`src/rtl/counter_updown_mod.sv`:
```
// Modulo up/down counter: variable step, load/init, wrap or saturate, wrap pulse, sticky flags; optional COUNTER_PRESCALER_EN enable prescaler.
// Updates show on o_value one cycle after the edge; no backpressure, every qualifying cycle is accepted.
module counter_updown_mod #(
  parameter int BITS      = 8,
  parameter int STEP_BITS = 4,
  parameter int PRESCALE  = 4
) (
  input  logic                 clock,
  input  logic                 reset,
  input  logic                 i_enable,
  input  logic                 i_init,
  input  logic                 i_load,
  input  logic [BITS-1:0]      i_load_value,
  input  logic                 i_inc_dec,
  input  logic [STEP_BITS-1:0] i_step,
  input  logic [BITS-1:0]      i_limit,
  input  logic                 i_saturate,
  input  logic                 i_clear_flags,
  output logic [BITS-1:0]      o_value,
  output logic                 o_at_zero,
  output logic                 o_at_limit,
  output logic                 o_wrap,
  output logic                 o_overflow,
  output logic                 o_underflow
);

  localparam logic [BITS:0] ONE_X = {{BITS{1'b0}}, 1'b1};

  logic [BITS-1:0] value_q, value_d;
  logic            wrap_q, wrap_d;
  logic            ovf_q, ovf_d;
  logic            unf_q, unf_d;
  logic            tick;
  logic [BITS:0]   val_x, lim_x, lim1_x, stp_x, sum_x, tmp_x, dif_x;
  logic            up_evt, dn_evt;

`ifdef COUNTER_PRESCALER_EN
  localparam int PW = (PRESCALE > 1) ? $clog2(PRESCALE) : 1;
  localparam logic [PW-1:0] PLAST = PW'(PRESCALE - 1);

  logic [PW-1:0] presc_q, presc_d;

  always_comb begin
    presc_d = presc_q;
    tick    = 1'b0;
    if (i_init || i_load) begin
      presc_d = '0;
    end else if (i_enable) begin
      if (presc_q == PLAST) begin
        presc_d = '0;
        tick    = 1'b1;
      end else begin
        presc_d = presc_q + PW'(1);
      end
    end
  end

  always_ff @(posedge clock or posedge reset) begin
    if (reset) presc_q <= '0;
    else       presc_q <= presc_d;
  end
`else
  assign tick = i_enable & (PRESCALE > 0);
`endif

  // All arithmetic is one bit wider than the count so limit+1 and value+step never alias.
  always_comb begin
    val_x  = {1'b0, value_q};
    lim_x  = {1'b0, i_limit};
    lim1_x = lim_x + ONE_X;
    stp_x  = '0;
    stp_x[STEP_BITS-1:0] = i_step;
    sum_x  = val_x + stp_x;
    tmp_x  = '0;
    dif_x  = '0;
    up_evt = 1'b0;
    dn_evt = 1'b0;
    value_d = value_q;

    if (i_init) begin
      value_d = '0;
    end else if (i_load) begin
      value_d = (i_load_value > i_limit) ? i_limit : i_load_value;
    end else if (tick && (i_step != '0)) begin
      if (i_inc_dec) begin
        if (sum_x > lim_x) begin
          up_evt = 1'b1;
          tmp_x  = sum_x - lim1_x;
          if (i_saturate || (tmp_x > lim_x)) value_d = i_limit;
          else                               value_d = tmp_x[BITS-1:0];
        end else begin
          value_d = sum_x[BITS-1:0];
        end
      end else begin
        if (stp_x > val_x) begin
          dn_evt = 1'b1;
          tmp_x  = val_x + lim1_x;
          dif_x  = tmp_x - stp_x;
          if (i_saturate || (tmp_x < stp_x) || (dif_x > lim_x)) value_d = '0;
          else                                                 value_d = dif_x[BITS-1:0];
        end else begin
          dif_x   = val_x - stp_x;
          value_d = dif_x[BITS-1:0];
        end
      end
    end

    wrap_d = up_evt | dn_evt;
    ovf_d  = (ovf_q & ~i_clear_flags) | up_evt;
    unf_d  = (unf_q & ~i_clear_flags) | dn_evt;
  end

  always_ff @(posedge clock or posedge reset) begin
    if (reset) begin
      value_q <= '0;
      wrap_q  <= 1'b0;
      ovf_q   <= 1'b0;
      unf_q   <= 1'b0;
    end else begin
      value_q <= value_d;
      wrap_q  <= wrap_d;
      ovf_q   <= ovf_d;
      unf_q   <= unf_d;
    end
  end

  assign o_value     = value_q;
  assign o_at_zero   = (value_q == '0);
  assign o_at_limit  = (value_q == i_limit);
  assign o_wrap      = wrap_q;
  assign o_overflow  = ovf_q;
  assign o_underflow = unf_q;

endmodule

```
`config.mk`:
```
export PLATFORM = ihp-sg13g2
export DESIGN_NAME = counter_updown_mod
export DESIGN_NICKNAME = d
export VERILOG_FILES = /design/src/rtl/counter_updown_mod.sv
export SDC_FILE = /design/constraint.sdc
export NUM_CORES = 1
export LEC_CHECK = 0
export ABC_AREA = 1
export BUFFER_PORTS_ARGS = -buffer_cell sg13g2_buf_2
export CAP_MARGIN = 20
export CORE_MARGIN = 20
export CORE_UTILIZATION = 68
export CTS_BUF_LIST = sg13g2_buf_2 sg13g2_buf_4 sg13g2_buf_8
export CTS_CLUSTER_DIAMETER = 120
export CTS_CLUSTER_SIZE = 4
export DETAILED_ROUTE_END_ITERATION = 10
export PLACE_DENSITY = 0.89
export SLEW_MARGIN = 20
export SYNTH_ARGS = -nofsm -noshare
export SYNTH_HDL_FRONTEND = slang
export SYNTH_SLANG_ARGS = --single-unit
```
`constraint.sdc`:
```
create_clock -name clock -period 8.2 [get_ports clock]
set_clock_uncertainty 0.15 [all_clocks]
set_input_delay 1.64 -clock clock [delete_from_list [all_inputs] [get_ports clock]]
set_output_delay 1.64 -clock clock [all_outputs]
set_load 0.005 [all_outputs]
```
==> results of run 1 <==
==> cells in the mapped netlist <==
cell,instances,share of area
a21oi_1,49,0.087
nand2b_2,2,0.0057
inv_2,7,0.0099
buf_1,3,0.0043
a221oi_1,3,0.0085
nor3_1,2,0.0035
buf_8,14,0.065
inv_1,62,0.066
o21ai_1,23,0.041
buf_4,3,0.0085
nand2_2,16,0.034
nand3_1,47,0.083
dfrbpq_1,11,0.11
nor2b_1,5,0.0089
nand3b_1,3,0.0074
xor2_1,12,0.034
nor2_1,46,0.065
nand2_1,145,0.21
nor4_1,3,0.0064
nand2b_1,14,0.025
xnor2_1,35,0.099
nand4_1,2,0.0043
nor2_2,4,0.0085
a22oi_1,4,0.0085
or3_1,1,0.0025
dlygate4sd1_1,1,0.0028
==> cells by family (layout without fill, tap and decap cells) <==
| group | count (synthesis) | count (layout) |
|---|---|---|
| simple gates | 290 | 290 |
| buf+inv | 90 | 126 |
| compound gates | 79 | 79 |
| flops | 11 | 11 |
| xor+xnor | 47 | 47 |
==> worst max-delay path, cell delays in order <==
cell and delay, ps:
buf_2 80, buf_1 130, nand2_1 100, nor2_1 140, nand2_1 100, xnor2_1 200
xnor2_1 180, nor2_1 70, a21oi_1 100, xor2_1 180, nand3_1 170, nor2_1 170
xor2_1 130, nand2_1 50, nand3_1 280, nand3_1 100, a21oi_1 80, nand2_1 50
nand2_1 70, nand2_1 50, nand2_1 50
==> final cells by class <==
type / instances / area, um2 / area share
clock buffers: 3 / 43.5 / 0.00836
clock inverters: 1 / 5.44 / 0.00104
inverters: 69 / 388 / 0.0745
multi-input cells: 416 / 3780 / 0.725
flip-flops and latches: 11 / 539 / 0.103
repair buffers: 53 / 457 / 0.0877
==> registers in the layout (all words and copies together) (netlist names) <==
name / count
o_value: 8
o_overflow: 1
o_underflow: 1
o_wrap: 1
==> how the worst max path moves through the flow <==
stage,start,endpoint,slack (ps),depth (start not counted)
2_1_floorplan,i_limit[7],o_at_limit,4320,5
3_3_place_gp,i_limit[1],o_value[6]$_DFFE_PP0P_,3960,21
3_5_place_dp,i_limit[1],o_value[0]$_DFFE_PP0P_,3820,21
4_1_cts,i_limit[1],o_value[0]$_DFFE_PP0P_,4000,21
5_1_grt,i_limit[1],o_value[1]$_DFFE_PP0P_,3700,21
6_report,i_limit[1],o_value[0]$_DFFE_PP0P_,3960,21
==> power breakdown <==
part | total, mW | internal (mW) | switching (mW)
clock network | 0.0248 | 0.0138 | 0.0110
logic | 0.246 | 0.0911 | 0.155
registers | 0.0875 | 0.0805 | 0.00696
==> routing by layer <==
layer,vias up,track usage
Metal1,1706,-
Metal4,0,0
Metal5,-,0
Metal2,1393,0.221
Metal3,117,0.152
==> through the flow <==
stage / hold WS (ps) / utilization / power [mW] / instance area, um2 / worst slack [ps]
finish: 145 / 0.725 / 0.358 / 5210 / 3960
floorplan: 127 / - / 0.287 / 5110 / 4320
global route: 166 / 0.725 / 0.390 / 5210 / 3700
CTS: 145 / 0.725 / 0.354 / 5210 / 4000
detailed placement: 132 / 0.718 / 0.329 / 5160 / 3820
global placement: 129 / 0.718 / 0.321 / 5160 / 3960
==> results by group, run 1 <==
Timing
  – Count of final setup violators: 0
  – Slew headroom: 0.872
  – Max Fclk: 0.236 GHz
  – Tmin final: 4240 ps
  – Worst slew pin tran: 320 ps
  – RSZ-0062 raised after global routing: false
  – Max-fanout violation count: 0
  – Setup TNS Final: 0 ps
  – Fraction of the cycle the final worst path needs: 0.517
  – Final Hold Vio Count: 0
  – Pins Over Slew Limit: 0

Global route
  – Initial antenna violation count: 0
  – Vias in the first global route: 3036
  – First-pass GRT wire length: 17.4 mm
  – Global-route usage over all layers: 0.0913
  – Global route total overflow: 0
  – Largest net degree at the start of global routing: 9

Yosys
  – Flop and latch count out of synthesis: 11
  – Sequential share of the synthesized area: 0.105
  – Yosys cell types: 26
  – Mapped cell area: 5110 um2
  – Syn Inst Count: 517
  – Synthesized Nets: 545
  – Syn Area/Cell: 9.89 um2
  – Largest family of logic cells by synthesized area: simple AND/OR/NAND/NOR gates
  – Post-synthesis compound-gate area fraction: 0.145
  – Post-synthesis xor/xnor area fraction: 0.133
  – Synth warn: 1
  – Multiplexer area fraction after synthesis: 0
  – Fraction of the mapped netlist area in simple logic gates: 0.460

Floorplanning
  – Starting density of the core: 0.712
  – Horiz. Die Dim: 127 um
  – IO Count: 41
  – Well Taps: 0
  – Die height: 127 um
  – Die area: 16100 um2
  – CORE AREA: 7190 um2
  – Rows: 22

Worst setup path
  – Setup crit end kind: flip-flop
  – Data arrival time of the worst path: 4140 ps
  – R2R setup slack: 5330 ps
  – CP required: 8100 ps
  – Reg2reg start: o_value[1]$_DFFE_PP0P_
  – FF-to-FF path depth: 26
  – CP Max Fanout: 8
  – Worst setup path category: input port to flip-flop
  – Reg-to-Reg End: o_value[7]$_DFFE_PP0P_
  – Worst setup SP type: input port

Cells and area
  – Syn-to-layout area delta: 1.88%
  – Share of cells above drive strength 1: 0.130
  – Commonest non-fill, non-tap cell in the layout: nand2_1
  – Final cell count without fillers: 553
  – Most frequent cells in the layout: nand2_1 (145), inv_1 (63), a21oi_1 (49)
  – # nets final: 582
  – Fillers: 414
  – ANT cells: 0

Hold path
  – Worst Hold Launch: o_underflow$_DFF_PP0_
  – WHS Path Cells: 2
  – Worst hold path class: flip-flop to flip-flop
  – Hold Crit Endpoint: o_underflow$_DFF_PP0_

Clock network
  – Clock latency on the worst-skew pair: 170 ps
  – Postcts setup bufs: 0
  – Sink Count: 11
  – Reg clk slew, reported paths: 40 ps
  – Cts bufs inserted: 3
  – Maximum buffer depth of the clock tree: 2
  – # resized after CTS: 0
  – H-tree lvl count: 1
  – CTS tree: done
  – Hold-fix buffers, CTS: 0
  – CTS root buf: buf_4

Placement
  – GPL Wtd Cong: 0.507
  – Detailed placement HPWL: 9.21 mm
  – Inst Count DP: 549
  – I/O Buffers: 40

Detailed routing
  – Vias: 3216
  – Top Layer Used: Metal4
  – DR iter-0 viols: 258
  – Residual DRC count: 0
  – Wire length on Metal3: 5.05 mm
  – Final antenna-violating net count: 0
  – Routed WL: 10.6 mm
  – DR pass1 iterations: 4
  – Wire length on Metal4: 535 um
  – Number of vias per cell: 5.82
  – Metal2 WL: 5.05 mm
  – Per-cell routed wire length: 19.2 um

Power
  – LEAKAGE: 142 nW
  – Power Density: 68.8 nW/um2
  – Worst IR drop on VDD: 0.913 mV

Flow run
  – Max Cap Violations: 0

Outcome
  – Status: finished, final reports clean
Power figures use the tool's default switching activity.
==> run 2: changes to the inputs <==
Settings changed: ABC_AREA 1 to 0, CORE_UTILIZATION 68 to 64, PLACE_DENSITY 0.89 to 0.83.
Clock period 8.2 ns to 4.1 ns, I/O delays scaled along.
==> results by group, run 2 <==
Outcome
  – Status: finished, final reports clean (unchanged)

Detailed routing
  – Number of vias per cell: 7.32 (was 5.82)
  – Residual DRC count: 0 (unchanged)
  – DR pass1 iterations: 7 (was 4)
  – DR iter-0 viols: 603 (was 258)
  – Per-cell routed wire length: 26.8 um (was 19.2 um)
  – Routed WL: 17.5 mm (was 10.6 mm)
  – Final antenna-violating net count: 0 (unchanged)
  – Vias: 4777 (was 3216)

Clock network
  – Postcts setup bufs: 0 (unchanged)
  – Clock latency on the worst-skew pair: 170 ps (about the same)
  – CTS root buf: buf_4 (unchanged)
  – H-tree lvl count: 1 (unchanged)
  – # resized after CTS: 0 (unchanged)
  – Cts bufs inserted: 3 (unchanged)
  – Reg clk slew, reported paths: 50 ps (was 40 ps)
  – Sink Count: 11 (unchanged)
  – CTS tree: done (unchanged)
  – Hold-fix buffers, CTS: 0 (unchanged)
  – Maximum buffer depth of the clock tree: 2 (unchanged)

Cells and area
  – FF+latch area: 539 um2 (unchanged)
  – Commonest non-fill, non-tap cell in the layout: o21ai_1 (was nand2_1)
  – Footprint of the multi-input gates: 5370 um2 (was 3780 um2)
  – Max FFs per register: 8 (unchanged)
  – # nets final: 682 (was 582)
  – Syn-to-layout area delta: 3.89% (was 1.88%)
  – Fillers: 546 (was 414)
  – ANT cells: 0 (unchanged)
  – Final cell count without fillers: 653 (was 553)
  – Share of cells above drive strength 1: 0.0812 (was 0.130)
  – Most frequent cells in the layout: o21ai_1 (64), nand2_1 (63), nor2_1 (49), buf_1 (49), buf_2 (40) (was nand2_1 (145), inv_1 (63), a21oi_1 (49))

Yosys
  – Leading area contributor after synthesis: o21ai_1 (was nand2_1)
  – Area share of the largest cell type after synthesis: 0.0884 (was 0.206)
  – Post-synth top cells: o21ai_1 (64), nand2_1 (63), nor2_1 (49) (was nand2_1 (145), inv_1 (62), a21oi_1 (49))
  – Sequential share of the synthesized area: 0.0820 (was 0.105)
  – Flop and latch count out of synthesis: 11 (unchanged)
  – Syn Inst Count: 616 (was 517)
  – Synth warn: 1 (unchanged)
  – Mapped cell area: 6570 um2 (was 5110 um2)
  – Most used flip-flop cell after synthesis: dfrbpq_1 (unchanged)
  – Syn Area/Cell: 10.7 um2 (was 9.89 um2)
  – Yosys cell types: 36 (was 26)
  – Most common cell in the netlist: o21ai_1 (was nand2_1)
  – Synthesized Nets: 644 (was 545)
  – Most area-consuming cells after synthesis: o21ai_1 (8.8%), dfrbpq_1 (8.2%), xnor2_1 (7.3%) (was nand2_1 (21%), dfrbpq_1 (11%), xnor2_1 (9.9%))

Placement
  – I/O Buffers: 40 (unchanged)
  – Inst Count DP: 649 (was 549)
  – Detailed placement HPWL: 14.6 mm (was 9.21 mm)
  – GPL Wtd Cong: 0.507 (about the same)

Timing
  – Pins Over Slew Limit: 0 (unchanged)
  – Hold WS: 155 ps (was 145 ps)
  – RSZ-0062 raised after global routing: false (unchanged)
  – Max-fanout violation count: 0 (unchanged)
  – Worst slew pin tran: 543 ps (was 320 ps)
  – Final Hold Vio Count: 0 (unchanged)
  – Setup TNS Final: 0 ps (unchanged)
  – Slew headroom: 0.784 (was 0.872)
  – Fraction of the cycle the final worst path needs: 0.936
  – Count of final setup violators: 0 (unchanged)
  – Max Fclk: 0.261 GHz
  – Tmin final: 3840 ps

Worst setup path
  – Setup crit end kind: flip-flop (unchanged)
  – CP required: 4000 ps (was 8100 ps)
  – Worst setup SP type: input port (unchanged)
  – R2R setup slack: 660 ps (was 5330 ps)
  – Data arrival time of the worst path: 3740 ps (was 4140 ps)
  – CP Max Fanout: 7 (was 8)
  – Worst setup path category: input port to flip-flop (unchanged)

Floorplanning
  – CORE AREA: 9910 um2 (was 7190 um2)
  – IO Count: 41 (unchanged)
  – Horiz. Die Dim: 141 um (was 127 um)
  – Starting density of the core: 0.663 (was 0.712)
  – Die area: 20000 um2 (was 16100 um2)
  – Die height: 141 um (was 127 um)
  – Well Taps: 0 (unchanged)
  – Rows: 26 (was 22)

Global route
  – Global route total overflow: 0 (unchanged)
  – Initial antenna violation count: 0 (unchanged)
  – Vias in the first global route: 4382 (was 3036)
  – First-pass GRT wire length: 27.6 mm (was 17.4 mm)
  – Global-route usage over all layers: 0.118 (was 0.0913)
  – Largest net degree at the start of global routing: 9 (unchanged)

Hold path
  – Worst hold path class: flip-flop to flip-flop (unchanged)

Power
  – Worst IR drop on VDD: 1.25 mV (was 0.913 mV)
  – LEAKAGE: 219 nW (was 142 nW)
  – Power Density: 114 nW/um2 (was 68.8 nW/um2)

Flow run
  – Max Cap Violations: 0 (unchanged)
[run 2: changes by cell type after synthesis, sizes merged, moves of 18 or more]
cell / before / now
a221oi: 3 / 30
nor3: 2 / 25
buf: 20 / 56
o21ai: 23 / 64
inv: 69 / 28
and2: 0 / 18
nand2: 161 / 65
[run 2: layout make-up]
type / count / share of cell area
multi-input cells: 521 / 0.786
repair buffers: 89 / 0.105
flip-flops and latches: 11 / 0.0789
inverters: 28 / 0.0223
clock buffers: 3 / 0.00638
clock inverters: 1 / 0.000797
[run 2: final timing paths]
kind / startpoint / endpoint / cells after the start
worst max-delay path: i_step[0] / o_value[5]$_DFFE_PP0P_ / 15
worst min-delay path: o_underflow$_DFF_PP0_ / o_underflow$_DFF_PP0_ / 2
worst max register to register: o_value[0]$_DFFE_PP0P_ / o_value[5]$_DFFE_PP0P_ / 14
worst min register to register: o_underflow$_DFF_PP0_ / o_underflow$_DFF_PP0_ / 2
max in group asynchronous: reset / o_value[1]$_DFFE_PP0P_ / 3
min in group asynchronous: reset / o_value[0]$_DFFE_PP0P_ / 2
[run 2: cell families after synthesis]
logic type	count (synthesis)	synth area share
AND/OR/NAND/NOR	305	0.427
buffers and inverters	84	0.101
XOR/XNOR	41	0.0906
flip-flops	11	0.0820
AO/OA/AOI/OAI	160	0.257
multiplexers	15	0.0417
[run 2: critical path, cell delays in order]
cell and delay, ps:
buf_2 80, buf_1 140, and2_1 170, o21ai_1 110, a221oi_1 480, xnor2_1 430
or2_1 150, o21ai_1 90, nor3_2 180, a221oi_1 150, nor2_1 280, nand2_1 230
or4_1 230, and3_1 100, nor3_2 80
[run 2: metrics by stage]
| stage | instance area (um2) | util | setup WS, ps | power, mW |
|---|---|---|---|---|
| finish | 6830 | 0.689 | 264 | 0.780 |
| global route | 6830 | 0.689 | 72.3 | 0.829 |
| CTS | 6830 | 0.689 | 383 | 0.763 |
| detailed placement | 6780 | 0.684 | 230 | 0.710 |
| global placement | 6780 | 0.684 | 348 | 0.690 |
| floorplan | 6570 | - | 913 | 0.595 |
[run 2: routing by layer]
layer	vias up	routed length (um)	global-route usage
Metal5	-	45	0
Metal4	10	1710	0.00332
Metal3	314	7760	0.183
Metal2	2174	8010	0.300
Metal1	2279	-	-
[run 2: power breakdown]
group / total (mW) / internal (mW) / switching [mW]
Combinational: 0.559 / 0.215 / 0.344
Sequential: 0.169 / 0.159 / 0.0107
Clock: 0.0517 / 0.0276 / 0.0239
==> run 3: changes to the inputs <==
Settings changed: GPL_ROUTABILITY_DRIVEN from default to 0, RECOVER_POWER from default to 50.
==> results by group, run 3 (synthesis results as in run 2) <==
Timing
  – Slew headroom: 0.783 (was 0.784)
  – Fraction of the cycle the final worst path needs: 0.938 (was 0.936)
  – Worst slew pin tran: 543 ps (about the same)
  – Final setup margin: 254 ps (was 264 ps)
  – Hold WS: 156 ps (was 155 ps)
  – Max-fanout violation count: 0 (unchanged)
  – Pins Over Slew Limit: 0 (unchanged)
  – Setup TNS Final: 0 ps (unchanged)
  – RSZ-0062 raised after global routing: false (unchanged)
  – Max Fclk: 0.260 GHz (was 0.261 GHz)
  – Final Hold Vio Count: 0 (unchanged)
  – Count of final setup violators: 0 (unchanged)
  – Tmin final: 3850 ps (was 3840 ps)

Worst setup path
  – R2R setup slack: 660 ps (about the same)
  – Critical Path End: o_value[5]$_DFFE_PP0P_ (unchanged)
  – Setup crit end kind: flip-flop (unchanged)
  – Reg2reg start: o_value[0]$_DFFE_PP0P_ (unchanged)
  – CP startpoint: i_step[0] (unchanged)
  – Worst setup SP type: input port (unchanged)
  – Data arrival time of the worst path: 3750 ps (was 3740 ps)
  – CP required: 4000 ps (about the same)
  – Worst setup path category: input port to flip-flop (unchanged)
  – FF-to-FF path depth: 14 (unchanged)
  – Reg-to-Reg End: o_value[5]$_DFFE_PP0P_ (unchanged)
  – CP Max Fanout: 7 (unchanged)

Detailed routing
  – DR pass1 iterations: 7 (unchanged)
  – Residual DRC count: 0 (unchanged)
  – Per-cell routed wire length: 26.8 um (about the same)
  – DR iter-0 viols: 604 (was 603)
  – Vias: 4783 (was 4777)
  – Metal2 WL: 8.04 mm (was 8.01 mm)
  – Wire length on Metal4: 1.69 mm (was 1.71 mm)
  – Wire length on Metal3: 7.79 mm (was 7.76 mm)
  – Final antenna-violating net count: 0 (unchanged)
  – Number of vias per cell: 7.32 (about the same)
  – Routed WL: 17.5 mm (about the same)

Global route
  – Global-route usage over all layers: 0.118 (unchanged)
  – Largest net degree at the start of global routing: 9 (unchanged)
  – First-pass GRT wire length: 27.6 mm (unchanged)
  – Global route total overflow: 0 (unchanged)
  – Vias in the first global route: 4382 (unchanged)
  – Initial antenna violation count: 0 (unchanged)

Clock network
  – Sink Count: 11 (unchanged)
  – Cts bufs inserted: 3 (unchanged)
  – Hold-fix buffers, CTS: 0 (unchanged)
  – # resized after CTS: 0 (unchanged)
  – Reg clk slew, reported paths: 50 ps (about the same)
  – Maximum buffer depth of the clock tree: 2 (unchanged)
  – CTS root buf: buf_4 (unchanged)
  – Clock latency on the worst-skew pair: 170 ps (about the same)
  – Postcts setup bufs: 0 (unchanged)
  – CTS tree: done (unchanged)
  – H-tree lvl count: 1 (unchanged)

Placement
  – Detailed placement HPWL: 14.6 mm (unchanged)
  – Area after DPL: 6780 um2 (unchanged)
  – Pre-CTS setup slack: 230 ps (unchanged)
  – Inst Count DP: 649 (unchanged)
  – I/O Buffers: 40 (unchanged)

Power
  – Internal power: 0.401 mW (about the same)
  – Total power: 0.780 mW (about the same)
  – Power Density: 114 nW/um2 (about the same)
  – Comb power frac: 0.716 (was 0.717)
  – LEAKAGE: 219 nW (about the same)
  – Switching Fraction: 0.486 (was 0.485)
  – Seq pwr share: 0.217 (about the same)
  – Worst IR drop on VDD: 1.26 mV (was 1.25 mV)
  – Clk pwr share: 0.066 (about the same)
  – NetSw: 0.379 mW (about the same)

Cells and area
  – Most frequent cells in the layout: o21ai_1 (64), nand2_1 (63), buf_1 (55) (was o21ai_1 (64), nand2_1 (63), nor2_1 (49), buf_1 (49), buf_2 (40))
  – ANT cells: 0 (unchanged)
  – Final Core Density: 0.688 (was 0.689)
  – Commonest non-fill, non-tap cell in the layout: o21ai_1 (unchanged)
  – Share of cells above drive strength 1: 0.0720 (was 0.0812)
  – Design Area, Final: 6820 um2 (was 6830 um2)
  – # nets final: 682 (unchanged)
  – Final cell count without fillers: 653 (unchanged)
  – Max FFs per register: 8 (unchanged)
  – Syn-to-layout area delta: 3.73% (was 3.89%)

Floorplanning
  – Die area: 20000 um2 (unchanged)
  – Rows: 26 (unchanged)
  – Well Taps: 0 (unchanged)
  – Die height: 141 um (unchanged)
  – CORE AREA: 9910 um2 (unchanged)
  – Horiz. Die Dim: 141 um (unchanged)
  – IO Count: 41 (unchanged)
  – Starting density of the core: 0.663 (unchanged)

Flow run
  – Max Cap Violations: 0 (unchanged)

Hold path
  – Worst hold path class: flip-flop to flip-flop (unchanged)

Outcome
  – Status: finished, final reports clean (unchanged)
==> run 3: routing by layer <==
metal | vias to the layer above | global-route usage
Metal1 | 2278 | -
Metal2 | 2175 | 0.300
Metal3 | 328 | 0.183
Metal4 | 2 | 0.00332
Metal5 | - | 0
==> run 3: critical path, stage by stage <==
cell and delay [ps]:
buf_2 80, buf_1 140, and2_1 170, o21ai_1 110, a221oi_1 480, xnor2_1 430, or2_1 150, o21ai_1 90
nor3_2 180, a221oi_1 150, nor2_1 270, nand2_1 230, or4_1 230, and3_1 100, nor3_2 80
==> run 3: final cells by class <==
class                           instances  area, um2
Multi-Input combinational cell        521       5370
Timing Repair Buffer                   89        708
Sequential cell                        11        539
Fill cell                             551       3090
Clock buffer                            3       43.5
Clock inverter                          1       5.44
Inverter                               28        152
==> run 3: worst min path at each step <==
| stage | startpoint | to | slack [ps] | cells after the start |
|---|---|---|---|---|
| global route | o_underflow$_DFF_PP0_ | o_underflow$_DFF_PP0_ | 180 | 2 |
| detailed placement | o_overflow$_DFF_PP0_ | o_overflow$_DFF_PP0_ | 140 | 2 |
| global placement | o_overflow$_DFF_PP0_ | o_overflow$_DFF_PP0_ | 130 | 2 |
| CTS | o_overflow$_DFF_PP0_ | o_overflow$_DFF_PP0_ | 160 | 2 |
| floorplan | o_overflow$_DFF_PP0_ | o_overflow$_DFF_PP0_ | 120 | 2 |
| finish | o_underflow$_DFF_PP0_ | o_underflow$_DFF_PP0_ | 160 | 2 |
==> run 3: power groups by stage <==
| stage | Clock (mW) | Sequential (mW) | Combinational [mW] |
|---|---|---|---|
| 6_report | 0.0517 | 0.169 | 0.559 |
| 3_5_place_dp | 0 | 0.171 | 0.539 |
| 4_1_cts | 0.0514 | 0.169 | 0.542 |
| 3_3_place_gp | 0 | 0.171 | 0.519 |
| 5_1_grt | 0.0552 | 0.170 | 0.603 |
| 2_1_floorplan | 0 | 0.165 | 0.430 |
